File: config.mk
export PLATFORM = ihp-sg13g2
export DESIGN_NAME = pwm_breathe_led_flat
export DESIGN_NICKNAME = d
export VERILOG_FILES = /design/src/rtl/pwm_breathe_led_if.sv /design/src/rtl/pwm_breathe_led.sv /design/src/flat_wrapper.sv
export SDC_FILE = /design/constraint.sdc
export NUM_CORES = 1
export LEC_CHECK = 0
export ABC_AREA = 1
export BUFFER_PORTS_ARGS = -buffer_cell sg13g2_buf_1
export CAP_MARGIN = 15
export CORE_ASPECT_RATIO = 1.5
export CORE_MARGIN = 24
export CORE_UTILIZATION = 25
export CTS_CLUSTER_SIZE = 5
export DETAILED_ROUTE_END_ITERATION = 10
export HOLD_SLACK_MARGIN = 0.05
export PLACE_DENSITY = 0.42
export RECOVER_POWER = 100
export SLEW_MARGIN = 20
export SYNTH_ARGS = -nofsm -noshare
export SYNTH_HDL_FRONTEND = slang
export SYNTH_SLANG_ARGS = --single-unit
File: constraint.sdc
create_clock -name clk -period 1.5 [get_ports clk]
set_input_delay 0.15 -clock clk [delete_from_list [all_inputs] [get_ports clk]]
set_output_delay 0.15 -clock clk [all_outputs]
set_load 0.1 [all_outputs]
File: src/rtl/pwm_breathe_led_if.sv
// LED output bundle for the breathing PWM driver.
// The driver owns the master side; whatever observes the LED uses the slave side.
interface pwm_breathe_led_if;
  logic led;

  modport master (output led);
  modport slave  (input  led);
endinterface

File: src/rtl/pwm_breathe_led.sv
// Breathing LED driver: a free-running PWM counter is compared against a duty
// value that ramps 0 -> MAX -> 0 in a triangle, one step every PERIODS_PER_STEP periods.
module pwm_breathe_led #(
  parameter int WIDTH            = 8,
  parameter int PERIODS_PER_STEP = 1
) (
  input  logic              clk,
  input  logic              rst_n,
  pwm_breathe_led_if.master led_bus
);

  localparam logic [WIDTH-1:0] MAX_DUTY  = {WIDTH{1'b1}};
  localparam int               STEP_W    = (PERIODS_PER_STEP > 1) ? $clog2(PERIODS_PER_STEP) : 1;
  localparam logic [STEP_W-1:0] STEP_LAST = STEP_W'(PERIODS_PER_STEP - 1);

  typedef enum logic {
    DIR_DOWN = 1'b0,
    DIR_UP   = 1'b1
  } dir_t;

  logic [WIDTH-1:0]  pwm_cnt_r;
  logic [WIDTH-1:0]  duty_r;
  dir_t              dir_r;
  logic [STEP_W-1:0] step_cnt_r;
  logic              led_r;

  logic              period_end_s;
  logic              step_end_s;
  logic [WIDTH-1:0]  duty_up_s;
  logic [WIDTH-1:0]  duty_dn_s;

  // Period/step boundary detection and the two candidate next duty values.
  always_comb begin
    period_end_s = (pwm_cnt_r == MAX_DUTY);
    step_end_s   = (step_cnt_r == STEP_LAST);
    duty_up_s    = duty_r + WIDTH'(1);
    duty_dn_s    = duty_r - WIDTH'(1);
  end

  // PWM counter, registered LED compare and the triangle ramp state.
  always_ff @(posedge clk or negedge rst_n) begin
    if (!rst_n) begin
      pwm_cnt_r  <= '0;
      duty_r     <= '0;
      dir_r      <= DIR_UP;
      step_cnt_r <= '0;
      led_r      <= 1'b0;
    end else begin
      pwm_cnt_r <= pwm_cnt_r + WIDTH'(1);
      led_r     <= (pwm_cnt_r < duty_r);
      if (period_end_s) begin
        if (step_end_s) begin
          step_cnt_r <= '0;
          // Direction flips on the same edge that reaches an extreme, so each extreme lasts one step.
          case (dir_r)
            DIR_UP: begin
              duty_r <= duty_up_s;
              if (duty_up_s == MAX_DUTY) begin
                dir_r <= DIR_DOWN;
              end else begin
                dir_r <= DIR_UP;
              end
            end
            DIR_DOWN: begin
              duty_r <= duty_dn_s;
              if (duty_dn_s == WIDTH'(0)) begin
                dir_r <= DIR_UP;
              end else begin
                dir_r <= DIR_DOWN;
              end
            end
            default: begin
              duty_r <= '0;
              dir_r  <= DIR_UP;
            end
          endcase
        end else begin
          step_cnt_r <= step_cnt_r + STEP_W'(1);
        end
      end
    end
  end

  assign led_bus.led = led_r;

endmodule

File: src/flat_wrapper.sv
// flat-port wrapper written by rule: the top's interface ports become plain ports
module pwm_breathe_led_flat 
#(
  parameter int WIDTH            = 8,
  parameter int PERIODS_PER_STEP = 1
)
  (clk, rst_n, led_bus_led);
  pwm_breathe_led_if led_bus_i ();
  input  logic clk;
  input  logic rst_n;
  output wire logic [$bits(led_bus_i.led)-1:0] led_bus_led;
  assign led_bus_led = led_bus_i.led;
  pwm_breathe_led #(.WIDTH(WIDTH), .PERIODS_PER_STEP(PERIODS_PER_STEP)) u_core (.clk(clk), .rst_n(rst_n), .led_bus(led_bus_i));
endmodule
==> results of run 1 <==
==> cells in the final DEF, fill, tap and decap left out, types with 2 or more instances in the layout <==
master	Yosys	final
sg13g2_buf_4	0	5
sg13g2_inv_1	18	20
sg13g2_nand3_1	7	7
sg13g2_nor2b_1	6	6
sg13g2_o21ai_1	8	8
sg13g2_a22oi_1	5	5
sg13g2_nand2_1	25	25
sg13g2_dfrbpq_1	18	18
sg13g2_xnor2_1	10	10
sg13g2_nor2_1	9	9
sg13g2_nor3_2	2	2
sg13g2_buf_1	1	8
sg13g2_a21oi_1	12	12
==> cells by family (layout without fill, tap and decap cells) <==
kind of cell	after synthesis	after routing	synth area share
AO/OA/AOI/OAI	25	25	0.128
XOR/XNOR	10	10	0.0790
buffers and inverters	20	33	0.0701
flip-flops	18	18	0.480
AND/OR/NAND/NOR	54	54	0.243
==> area by class of cell <==
type	instances	area, um2
fillers	507	5150
flip-flops and latches	18	882
multi-input cells	89	827
inverters	18	98.0
clock buffers	5	72.6
repair buffers	8	58.1
clock inverters	2	10.9
==> power by group through the flow <==
stage	logic, mW	registers, mW	clock network, mW
6_report	0.00720	0.638	0.236
5_1_grt	0.00853	0.637	0.263
4_1_cts	0.00761	0.637	0.245
3_5_place_dp	0.00765	0.645	0
3_3_place_gp	0.00759	0.645	0
2_1_floorplan	0.0000125	0.645	0
==> metrics by stage <==
step / area (um2) / cells / setup slack, ps / hold slack [ps]
after floorplan: 1840 / 127 / 376 / 247
after CTS: 1950 / 140 / 216 / 167
after detailed placement: 1870 / 133 / 264 / 262
final: 1950 / 140 / 224 / 169
after global routing: 1950 / 140 / 40.4 / 163
after global placement: 1870 / 133 / 282 / 262
==> layer usage <==
metal   vias up  wire, um
Metal1      454         -
Metal2      330      1830
Metal3        0      1090
Metal4        0         0
Metal5        -         0
==> how the worst min path moves through the flow <==
stage	startpoint	slack [ps]	depth (start not counted)	to
3_3_place_gp	u_core.pwm_cnt_r[0]	260	1	u_core.pwm_cnt_r[0]
3_5_place_dp	u_core.pwm_cnt_r[0]	260	1	u_core.pwm_cnt_r[0]
4_1_cts	rst_n	170	1	u_core.pwm_cnt_r[5]
6_report	rst_n	170	1	u_core.pwm_cnt_r[4]
5_1_grt	rst_n	160	1	u_core.pwm_cnt_r[4]
2_1_floorplan	rst_n	250	0	u_core.dir_r
==> flip-flops by register name, summed over array words and instances, names as in the netlist <==
register and cells:
u_core.dir_r 1, u_core.pwm_cnt_r 8, u_core.led_bus.led 1, u_core.duty_r 8
==> critical path: stages (launching register included) <==
cell	delay, ps
sg13g2_dfrbpq_1	210
sg13g2_nand2_2	110
sg13g2_nor3_2	150
sg13g2_nand3_1	150
sg13g2_nor3_2	110
sg13g2_buf_1	180
sg13g2_buf_1	140
sg13g2_nor2_1	50
sg13g2_a21oi_1	60
==> results.json, run 1 <==
{
  "run_status": "complete, no violations",
  "power_leakage_nw": 325,
  "peakVddDrop_v": 0.00325,
  "placeableCoreArea_um2": 7100,
  "utilization": 0.274,
  "drv_fanout": 0,
  "areaGrowthSynthToFinish_pct": 6.02,
  "crit_required_ps": 1560,
  "category_of_the_worst_setup_path_launch_point": "flop",
  "grtUsagemetal4": 0,
  "p_int_mw": 0.765,
  "cts-buffers-inserted": 5,
  "timing_worst_setup_path_type": "flop to flop",
  "grt_pass1_vias": 836,
  "post-route-period-util": 0.851,
  "holdBufCountCts": 0,
  "synth_area_leader_cell": "sg13g2_dfrbpq_1",
  "totalWireLength_mm": 2.92,
  "synth-seq-cells": 18,
  "clock_network_latency_to_the_later_pin_of_the_worst_skew_pair_ps": 190,
  "syn-cell-area_um2": 1840,
  "grtUsagemetal2": 0.0684,
  "synth_top_cells_by_area": "sg13g2_dfrbpq_1 48%, sg13g2_nand2_1 9.9%, sg13g2_xnor2_1 7.9%, sg13g2_a21oi_1 5.9%, sg13g2_inv_1 5.3%",
  "tightestPinTransition_ps": 429,
  "via_count": 784,
  "cap_violations": 0,
  "power.switching_fraction": 0.131,
  "power.share.clock": 0.268,
  "number_of_clock_sinks_seen_by_cts": 18,
  "drt_first_pass_iters": 2,
  "global_route_wire_length_before_repair_mm": 4.98,
  "avgRoutedWirePerCell_um": 20.8,
  "dieArea_um2": 18100,
  "post_route_setup_tns_ps": 0,
  "setup_viol_count_final": 0,
  "cts.clk_slew.worst_paths_ps": 40,
  "ant_nets": 0,
  "report.power.total_mw": 0.881,
  "dp_hpwl_mm": 2.33,
  "fmax_mhz": 783,
  "grt_antenna_before_repair": 0,
  "initial_drc_count": 42,
  "cts_tree": "built",
  "grt_overflow": 0,
  "report.final.slew_viol_count": 0,
  "reg2reg_depth": 8,
  "final-hold-violation-count": 0,
  "min-delay-path-class": "input port to asynchronous set/reset pin",
  "netSwitchingPower_mw": 0.115,
  "drive_above_1_share": 0.0571,
  "die_height_um": 153,
  "crit_start": "u_core.pwm_cnt_r[0]",
  "top_level_port_count": 3,
  "groute.layer.metal3.usage": 0.0379,
  "n_tap_cell": 0,
  "rsz_0062_raised_after_global_routing": "no",
  "initial_utilization": 0.259,
  "pwr-share-comb": 0.008,
  "synth.yosys.seq_area_share": 0.480,
  "path_max_fanout": 7,
  "grt_most_used_layer": "Metal2",
  "synth_ff_type": "sg13g2_dfrbpq_1",
  "cp.arrival_ps": 1340,
  "cts_buffer_depth": 2,
  "drt-vias-per-instance": 5.60,
  "syn-mean-instance-area_um2": 14.5,
  "skew_ps": 4.15,
  "syn_nets": 129,
  "crit_path_end": "u_core.duty_r[1]",
  "synth.distinct_cells": 18,
  "critical_path.reg2reg.endpoint": "u_core.duty_r[1]",
  "rr_startpoint": "u_core.pwm_cnt_r[0]",
  "core.rowCount": 27,
  "post_cts_repair_setup_buffers": 0,
  "yosysTopAreaCellShare": 0.480,
  "cts_htree_levels": 2,
  "yosys-top-cells-count": "25 x sg13g2_nand2_1, 18 x sg13g2_dfrbpq_1, 18 x sg13g2_inv_1",
  "place_congestion": 0.453,
  "antenna_diodes": 0,
  "reg2reg_setup_slack_ps": 220,
  "p_seq_frac": 0.724,
  "drc": 0,
  "buffer_ports.inserted": 2,
  "synth_instances": 127,
  "overall_fraction_of_global_route_tracks_in_use": 0.0257,
  "die_x_um": 118,
  "power-per-cell-area_nw_per_um2": 452,
  "fin_nets": 142,
  "slew-limit-headroom": 0.829,
  "synth.most_common_cell": "sg13g2_nand2_1",
  "ys_warn_count": 1,
  "cts.root.buffer_cell": "sg13g2_buf_4",
  "maximum_number_of_pins_on_one_net_before_global_route_repair": 9,
  "setup.worst_path.end_class": "flop",
  "finalCriticalPeriod_ps": 1280,
  "cts_resized": 0
}
Power figures use the tool's default switching activity.
==> run 2, diff against run 1 <==
- REMOVE_ABC_BUFFERS: default -> 1
==> run 2 against run 1 <==
Against the previous run:
- die area stayed put
- utilization unchanged
- clock power up 3%
- via count grew 1.9%
- worst hold slack better by 68 ps
- clock skew up 1.9 ps
- fmax rose by 1.1%
- register-to-register slack about the same
- largest power group unchanged
==> results.json, run 2 (synthesis results as in run 1) <==
{
  "place.detailed.instances": 133,
  "place_ws_ps": 249,
  "netSwitchingPower_mw": 0.123,
  "die_height_um": 153,
  "grtUsagemetal2": 0.0710,
  "post_cts_repair_setup_buffers": 0,
  "placeableCoreArea_um2": 7100,
  "cts-buffers-inserted": 5,
  "drt_first_pass_iters": 4,
  "number_of_clock_sinks_seen_by_cts": 18,
  "post_route_setup_tns_ps": 0,
  "grtUsagemetal4": 0,
  "series_of_cell_instances_along_the_critical_path": "nand2_2, nor3_2, nand3_1, nor3_2, buf_1, nand3_1, xnor2_1",
  "pwr-share-comb": 0.008,
  "setup_viol_count_final": 0,
  "cp.arrival_ps": 1330,
  "rsz_0062_raised_after_global_routing": "no",
  "cts.clk_slew.worst_paths_ps": 40,
  "dp_hpwl_mm": 2.34,
  "dieArea_um2": 18100,
  "overall_fraction_of_global_route_tracks_in_use": 0.0259,
  "worst_path_max_delay_cell": "sg13g2_dfrbpq_1",
  "post-route-period-util": 0.842,
  "via_count": 799,
  "grt_antenna_before_repair": 0,
  "buffer_ports.inserted": 2,
  "grt_overflow": 0,
  "report.final.slew_viol_count": 0,
  "grt_most_used_layer": "Metal2",
  "core.rowCount": 27,
  "drt-vias-per-instance": 5.71,
  "clock_network_latency_to_the_later_pin_of_the_worst_skew_pair_ps": 190,
  "groute.layer.metal3.usage": 0.0367,
  "fmax_mhz": 792,
  "timing.critical_path.buf_inv": 1,
  "totalWireLength_mm": 2.95,
  "report.power.total_mw": 0.888,
  "avgRoutedWirePerCell_um": 21.1,
  "power.switching_fraction": 0.139,
  "ant_nets": 0,
  "n_tap_cell": 0,
  "layout.cells.most_common_list": "25 x sg13g2_nand2_1, 20 x sg13g2_inv_1, 18 x sg13g2_dfrbpq_1",
  "holdBufCountCts": 0,
  "detailed_place.area_um2": 1870,
  "slew-limit-headroom": 0.832,
  "path_max_fanout": 8,
  "worst_path_dominant_cell_family": "simple AND/OR/NAND/NOR gates",
  "initial_drc_count": 43,
  "tightestPinTransition_ps": 421,
  "place_congestion": 0.453,
  "post_layout_nonfiller_instances": 140,
  "initial_utilization": 0.259,
  "grt_pass1_vias": 806,
  "cts.root.buffer_cell": "sg13g2_buf_4",
  "top_level_port_count": 3,
  "cap_violations": 0,
  "run_status": "complete, no violations",
  "cts_tree": "built",
  "power_leakage_nw": 326,
  "power.share.clock": 0.274,
  "power-per-cell-area_nw_per_um2": 456,
  "drc": 0,
  "skew_ps": 6.09,
  "drive_above_1_share": 0.0571,
  "min-delay-path-class": "input port to asynchronous set/reset pin",
  "areaGrowthSynthToFinish_pct": 6.02,
  "antenna_diodes": 0,
  "setup.worst_path.end_class": "flop",
  "crit_path_max_incr_delay_ps": 210,
  "p_int_mw": 0.765,
  "final.setup.worst_slack_ps": 238,
  "category_of_the_worst_setup_path_launch_point": "flop",
  "global_route_wire_length_before_repair_mm": 5.06,
  "cts_htree_levels": 2,
  "peakVddDrop_v": 0.00458,
  "largestRegisters": "u_core.duty_r (8), u_core.pwm_cnt_r (8)",
  "cts_buffer_depth": 2,
  "timing_worst_setup_path_type": "flop to flop",
  "finalCriticalPeriod_ps": 1260,
  "drv_fanout": 0,
  "final_cell_area_um2": 1950,
  "die_x_um": 118,
  "final-hold-violation-count": 0,
  "final_common_cell": "sg13g2_nand2_1",
  "cts_resized": 0,
  "p_seq_frac": 0.717,
  "reg2reg_setup_slack_ps": 240,
  "maximum_number_of_pins_on_one_net_before_global_route_repair": 9,
  "fin_nets": 142,
  "crit_required_ps": 1570
}
run 2: cell counts in the layout (fill, tap and decap cells not counted):
No cell type changed its count.
run 2: worst paths after layout:
check | from | to | cells past startpoint
hold reg to reg | u_core.pwm_cnt_r[0] | u_core.pwm_cnt_r[0] | 1
hold / removal | rst_n | u_core.pwm_cnt_r[0] | 1
max in group asynchronous | rst_n | u_core.duty_r[6] | 2
min in group clk | u_core.pwm_cnt_r[0] | u_core.pwm_cnt_r[0] | 1
setup reg to reg | u_core.pwm_cnt_r[0] | u_core.duty_r[3] | 7
setup / recovery | u_core.pwm_cnt_r[0] | u_core.duty_r[3] | 7
run 2: layout make-up:
cell class              instances  area (um2)
fillers                       507        5150
flip-flops and latches         18         882
multi-input cells              89         827
inverters                      18        98.0
clock buffers                   5        72.6
repair buffers                  8        58.1
clock inverters                 2        10.9
run 2: through the flow:
step                      hold WS, ps  utilization
after floorplan                   247            -
after global placement            259        0.263
after detailed placement          270        0.263
after CTS                         243        0.274
after global routing              245        0.274
final                             237        0.274
run 2: worst register-to-register path, delay by kind of cell (launching register included):
kind | cells | stage delay [ps]
AND/OR/NAND/NOR | 5 | 650
flip-flops | 1 | 210
XOR/XNOR | 1 | 110
buffers and inverters | 1 | 190
run 2: power groups by stage:
stage	clock, mW	combinational (mW)	sequential [mW]
final	0.244	0.00742	0.637
after global routing	0.271	0.00888	0.636
after CTS	0.252	0.00799	0.637
after detailed placement	0	0.00805	0.645
after global placement	0	0.00760	0.645
after floorplan	0	0.0000116	0.645
run 2: layer usage:
metal,wire length (um),part of all wire,up-vias
Metal5,0,0,-
Metal3,1120,0.38,8
Metal2,1750,0.59,342
Metal1,-,-,449
Metal4,84,0.028,0
==> run 3, diff against run 2 <==
- clock period: 1.5 -> 1.3 ns (I/O delays scaled with it)
==> run 3 against run 2 <==
Against the previous run:
- worst hold slack got worse by 54 ps
- fmax increased by 11%
- clock skew fell by 3.6 ps
- final cell count grew 2.1%
- clock power is 14% higher
- utilization is 0.33 points higher
- worst setup slack got worse by 80 ps
- die area is the same
- critical path depth fell by 1
- critical path type unchanged
- largest power group unchanged
==> results.json, run 3 (synthesis results as in run 1) <==
{
  "grt_overflow": 0,
  "setup.worst_path.end_class": "flop",
  "number_of_clock_sinks_seen_by_cts": 18,
  "via_count": 823,
  "antenna_diodes": 0,
  "totalWireLength_mm": 3.06,
  "initial_utilization": 0.259,
  "filler_cell_count": 521,
  "power_leakage_nw": 320,
  "cp.arrival_ps": 1210,
  "detailed_place.area_um2": 1890,
  "avgRoutedWirePerCell_um": 21.4,
  "cts.clk_slew.worst_paths_ps": 40,
  "place_congestion": 0.453,
  "cts.root.buffer_cell": "sg13g2_buf_4",
  "final-hold-violation-count": 0,
  "timing_worst_setup_path_type": "flop to flop",
  "report.power.total_mw": 1.02,
  "global_route_wire_length_before_repair_mm": 4.91,
  "drive_above_1_share": 0.0629,
  "run_status": "complete, no violations",
  "series_of_cell_instances_along_the_critical_path": "nand2_1, nor2_1, nand3_1, o21ai_1, nand3_1, xnor2_1",
  "post-route-period-util": 0.878,
  "drc": 0,
  "final_cell_area_um2": 1970,
  "core.rowCount": 27,
  "rsz_0062_raised_after_global_routing": "no",
  "cts_tree": "built",
  "peakVddDrop_v": 0.00541,
  "grt_pass1_vias": 783,
  "initial_drc_count": 64,
  "cts_buffer_depth": 2,
  "critical-path-top-cell-by-count": "sg13g2_nand3_1",
  "crit_required_ps": 1370,
  "cts-buffers-inserted": 5,
  "finalCriticalPeriod_ps": 1140,
  "final_common_cell": "sg13g2_nand2_1",
  "timing.hold.ws_ps": 183,
  "grt_antenna_before_repair": 0,
  "cts_htree_levels": 2,
  "layout.cells.most_common_list": "25 x sg13g2_nand2_1, 20 x sg13g2_inv_1, 18 x sg13g2_dfrbpq_1",
  "final.setup.worst_slack_ps": 158,
  "clock_network_latency_to_the_later_pin_of_the_worst_skew_pair_ps": 190,
  "die_height_um": 153,
  "worst_path_max_delay_cell": "sg13g2_dfrbpq_1",
  "fin_nets": 145,
  "drt-vias-per-instance": 5.76,
  "die_x_um": 118,
  "crit_path_max_incr_delay_ps": 250,
  "tightestPinTransition_ps": 420,
  "ant_nets": 0,
  "slew-limit-headroom": 0.833,
  "setup_viol_count_final": 0,
  "drt_first_pass_iters": 4,
  "drv_fanout": 0,
  "place_ws_ps": 118,
  "dieArea_um2": 18100,
  "top_level_port_count": 3,
  "fmax_mhz": 876,
  "maximum_number_of_pins_on_one_net_before_global_route_repair": 9,
  "worst_path_dominant_cell_family": "simple AND/OR/NAND/NOR gates",
  "timing.critical_path.buf_inv": 0,
  "post_route_setup_tns_ps": 0,
  "path_max_fanout": 7,
  "n_tap_cell": 0,
  "min-delay-path-class": "input port to asynchronous set/reset pin",
  "cap_violations": 0,
  "report.final.slew_viol_count": 0,
  "placeableCoreArea_um2": 7100,
  "dp_hpwl_mm": 2.40,
  "skew_ps": 2.49,
  "largestRegisters": "u_core.duty_r (8), u_core.pwm_cnt_r (8)",
  "buffer_ports.inserted": 2,
  "power-per-cell-area_nw_per_um2": 519,
  "category_of_the_worst_setup_path_launch_point": "flop",
  "overall_fraction_of_global_route_tracks_in_use": 0.0256,
  "areaGrowthSynthToFinish_pct": 7.30
}
-- run 3: changes by cell type in the layout (fill, tap and decap cells not counted) --
cell | previous run | this run
sg13g2_buf_1 | 8 | 10
sg13g2_buf_2 | 0 | 1
-- run 3: where the power goes --
group / switching (mW) / internal (mW)
clock network: 0.133 / 0.146
logic: 0.00770 / 0.00138
registers: 0 / 0.735
-- run 3: final timing paths --
kind | from | end | slack, ps | depth (start not counted)
hold / removal | rst_n | u_core.pwm_cnt_r[4] | 180 | 1
min in group clk | u_core.pwm_cnt_r[0] | u_core.pwm_cnt_r[0] | 280 | 1
setup reg to reg | u_core.duty_r[1] | u_core.duty_r[7] | 160 | 6
hold reg to reg | u_core.pwm_cnt_r[0] | u_core.pwm_cnt_r[0] | 280 | 1
max in group asynchronous | rst_n | u_core.pwm_cnt_r[7] | 800 | 2
setup / recovery | u_core.duty_r[1] | u_core.duty_r[7] | 160 | 6
-- run 3: layout make-up --
class,instances,area [um2],area share
inverters,18,98.0,0.0497
clock inverters,2,10.9,0.00552
clock buffers,5,72.6,0.0368
flip-flops and latches,18,882,0.447
repair buffers,11,81.6,0.0414
multi-input cells,89,827,0.420
-- run 3: layer usage --
layer   track usage  up-vias  wire length (um)
Metal1            -      459                 -
Metal2       0.0692      353              1740
Metal3       0.0369       11              1210
Metal4            0        0               108
Metal5            0        -                 0
-- run 3: worst reg2reg max path, delay by kind of cell, from the launching register on --
kind                      cells  stage delay [ps]
and+or+nand+nor               4              540
DFF                           1              250
AOI/OAI and AO/OA             1              120
xor gates and xnor gates      1              110
-- run 3: repair_timing --
action                                  CTS  global route
gates resized for setup                   0             1
endpoints found under the setup margin    0             1
hold endpoints to repair                  0             0
setup buffers                             0             0
hold buffers                              0             0
-- run 3: stage by stage --
stage	instances	utilization
after CTS	143	0.277
final	143	0.278
after global placement	136	0.266
after floorplan	125	-
after detailed placement	136	0.266
after global routing	143	0.278
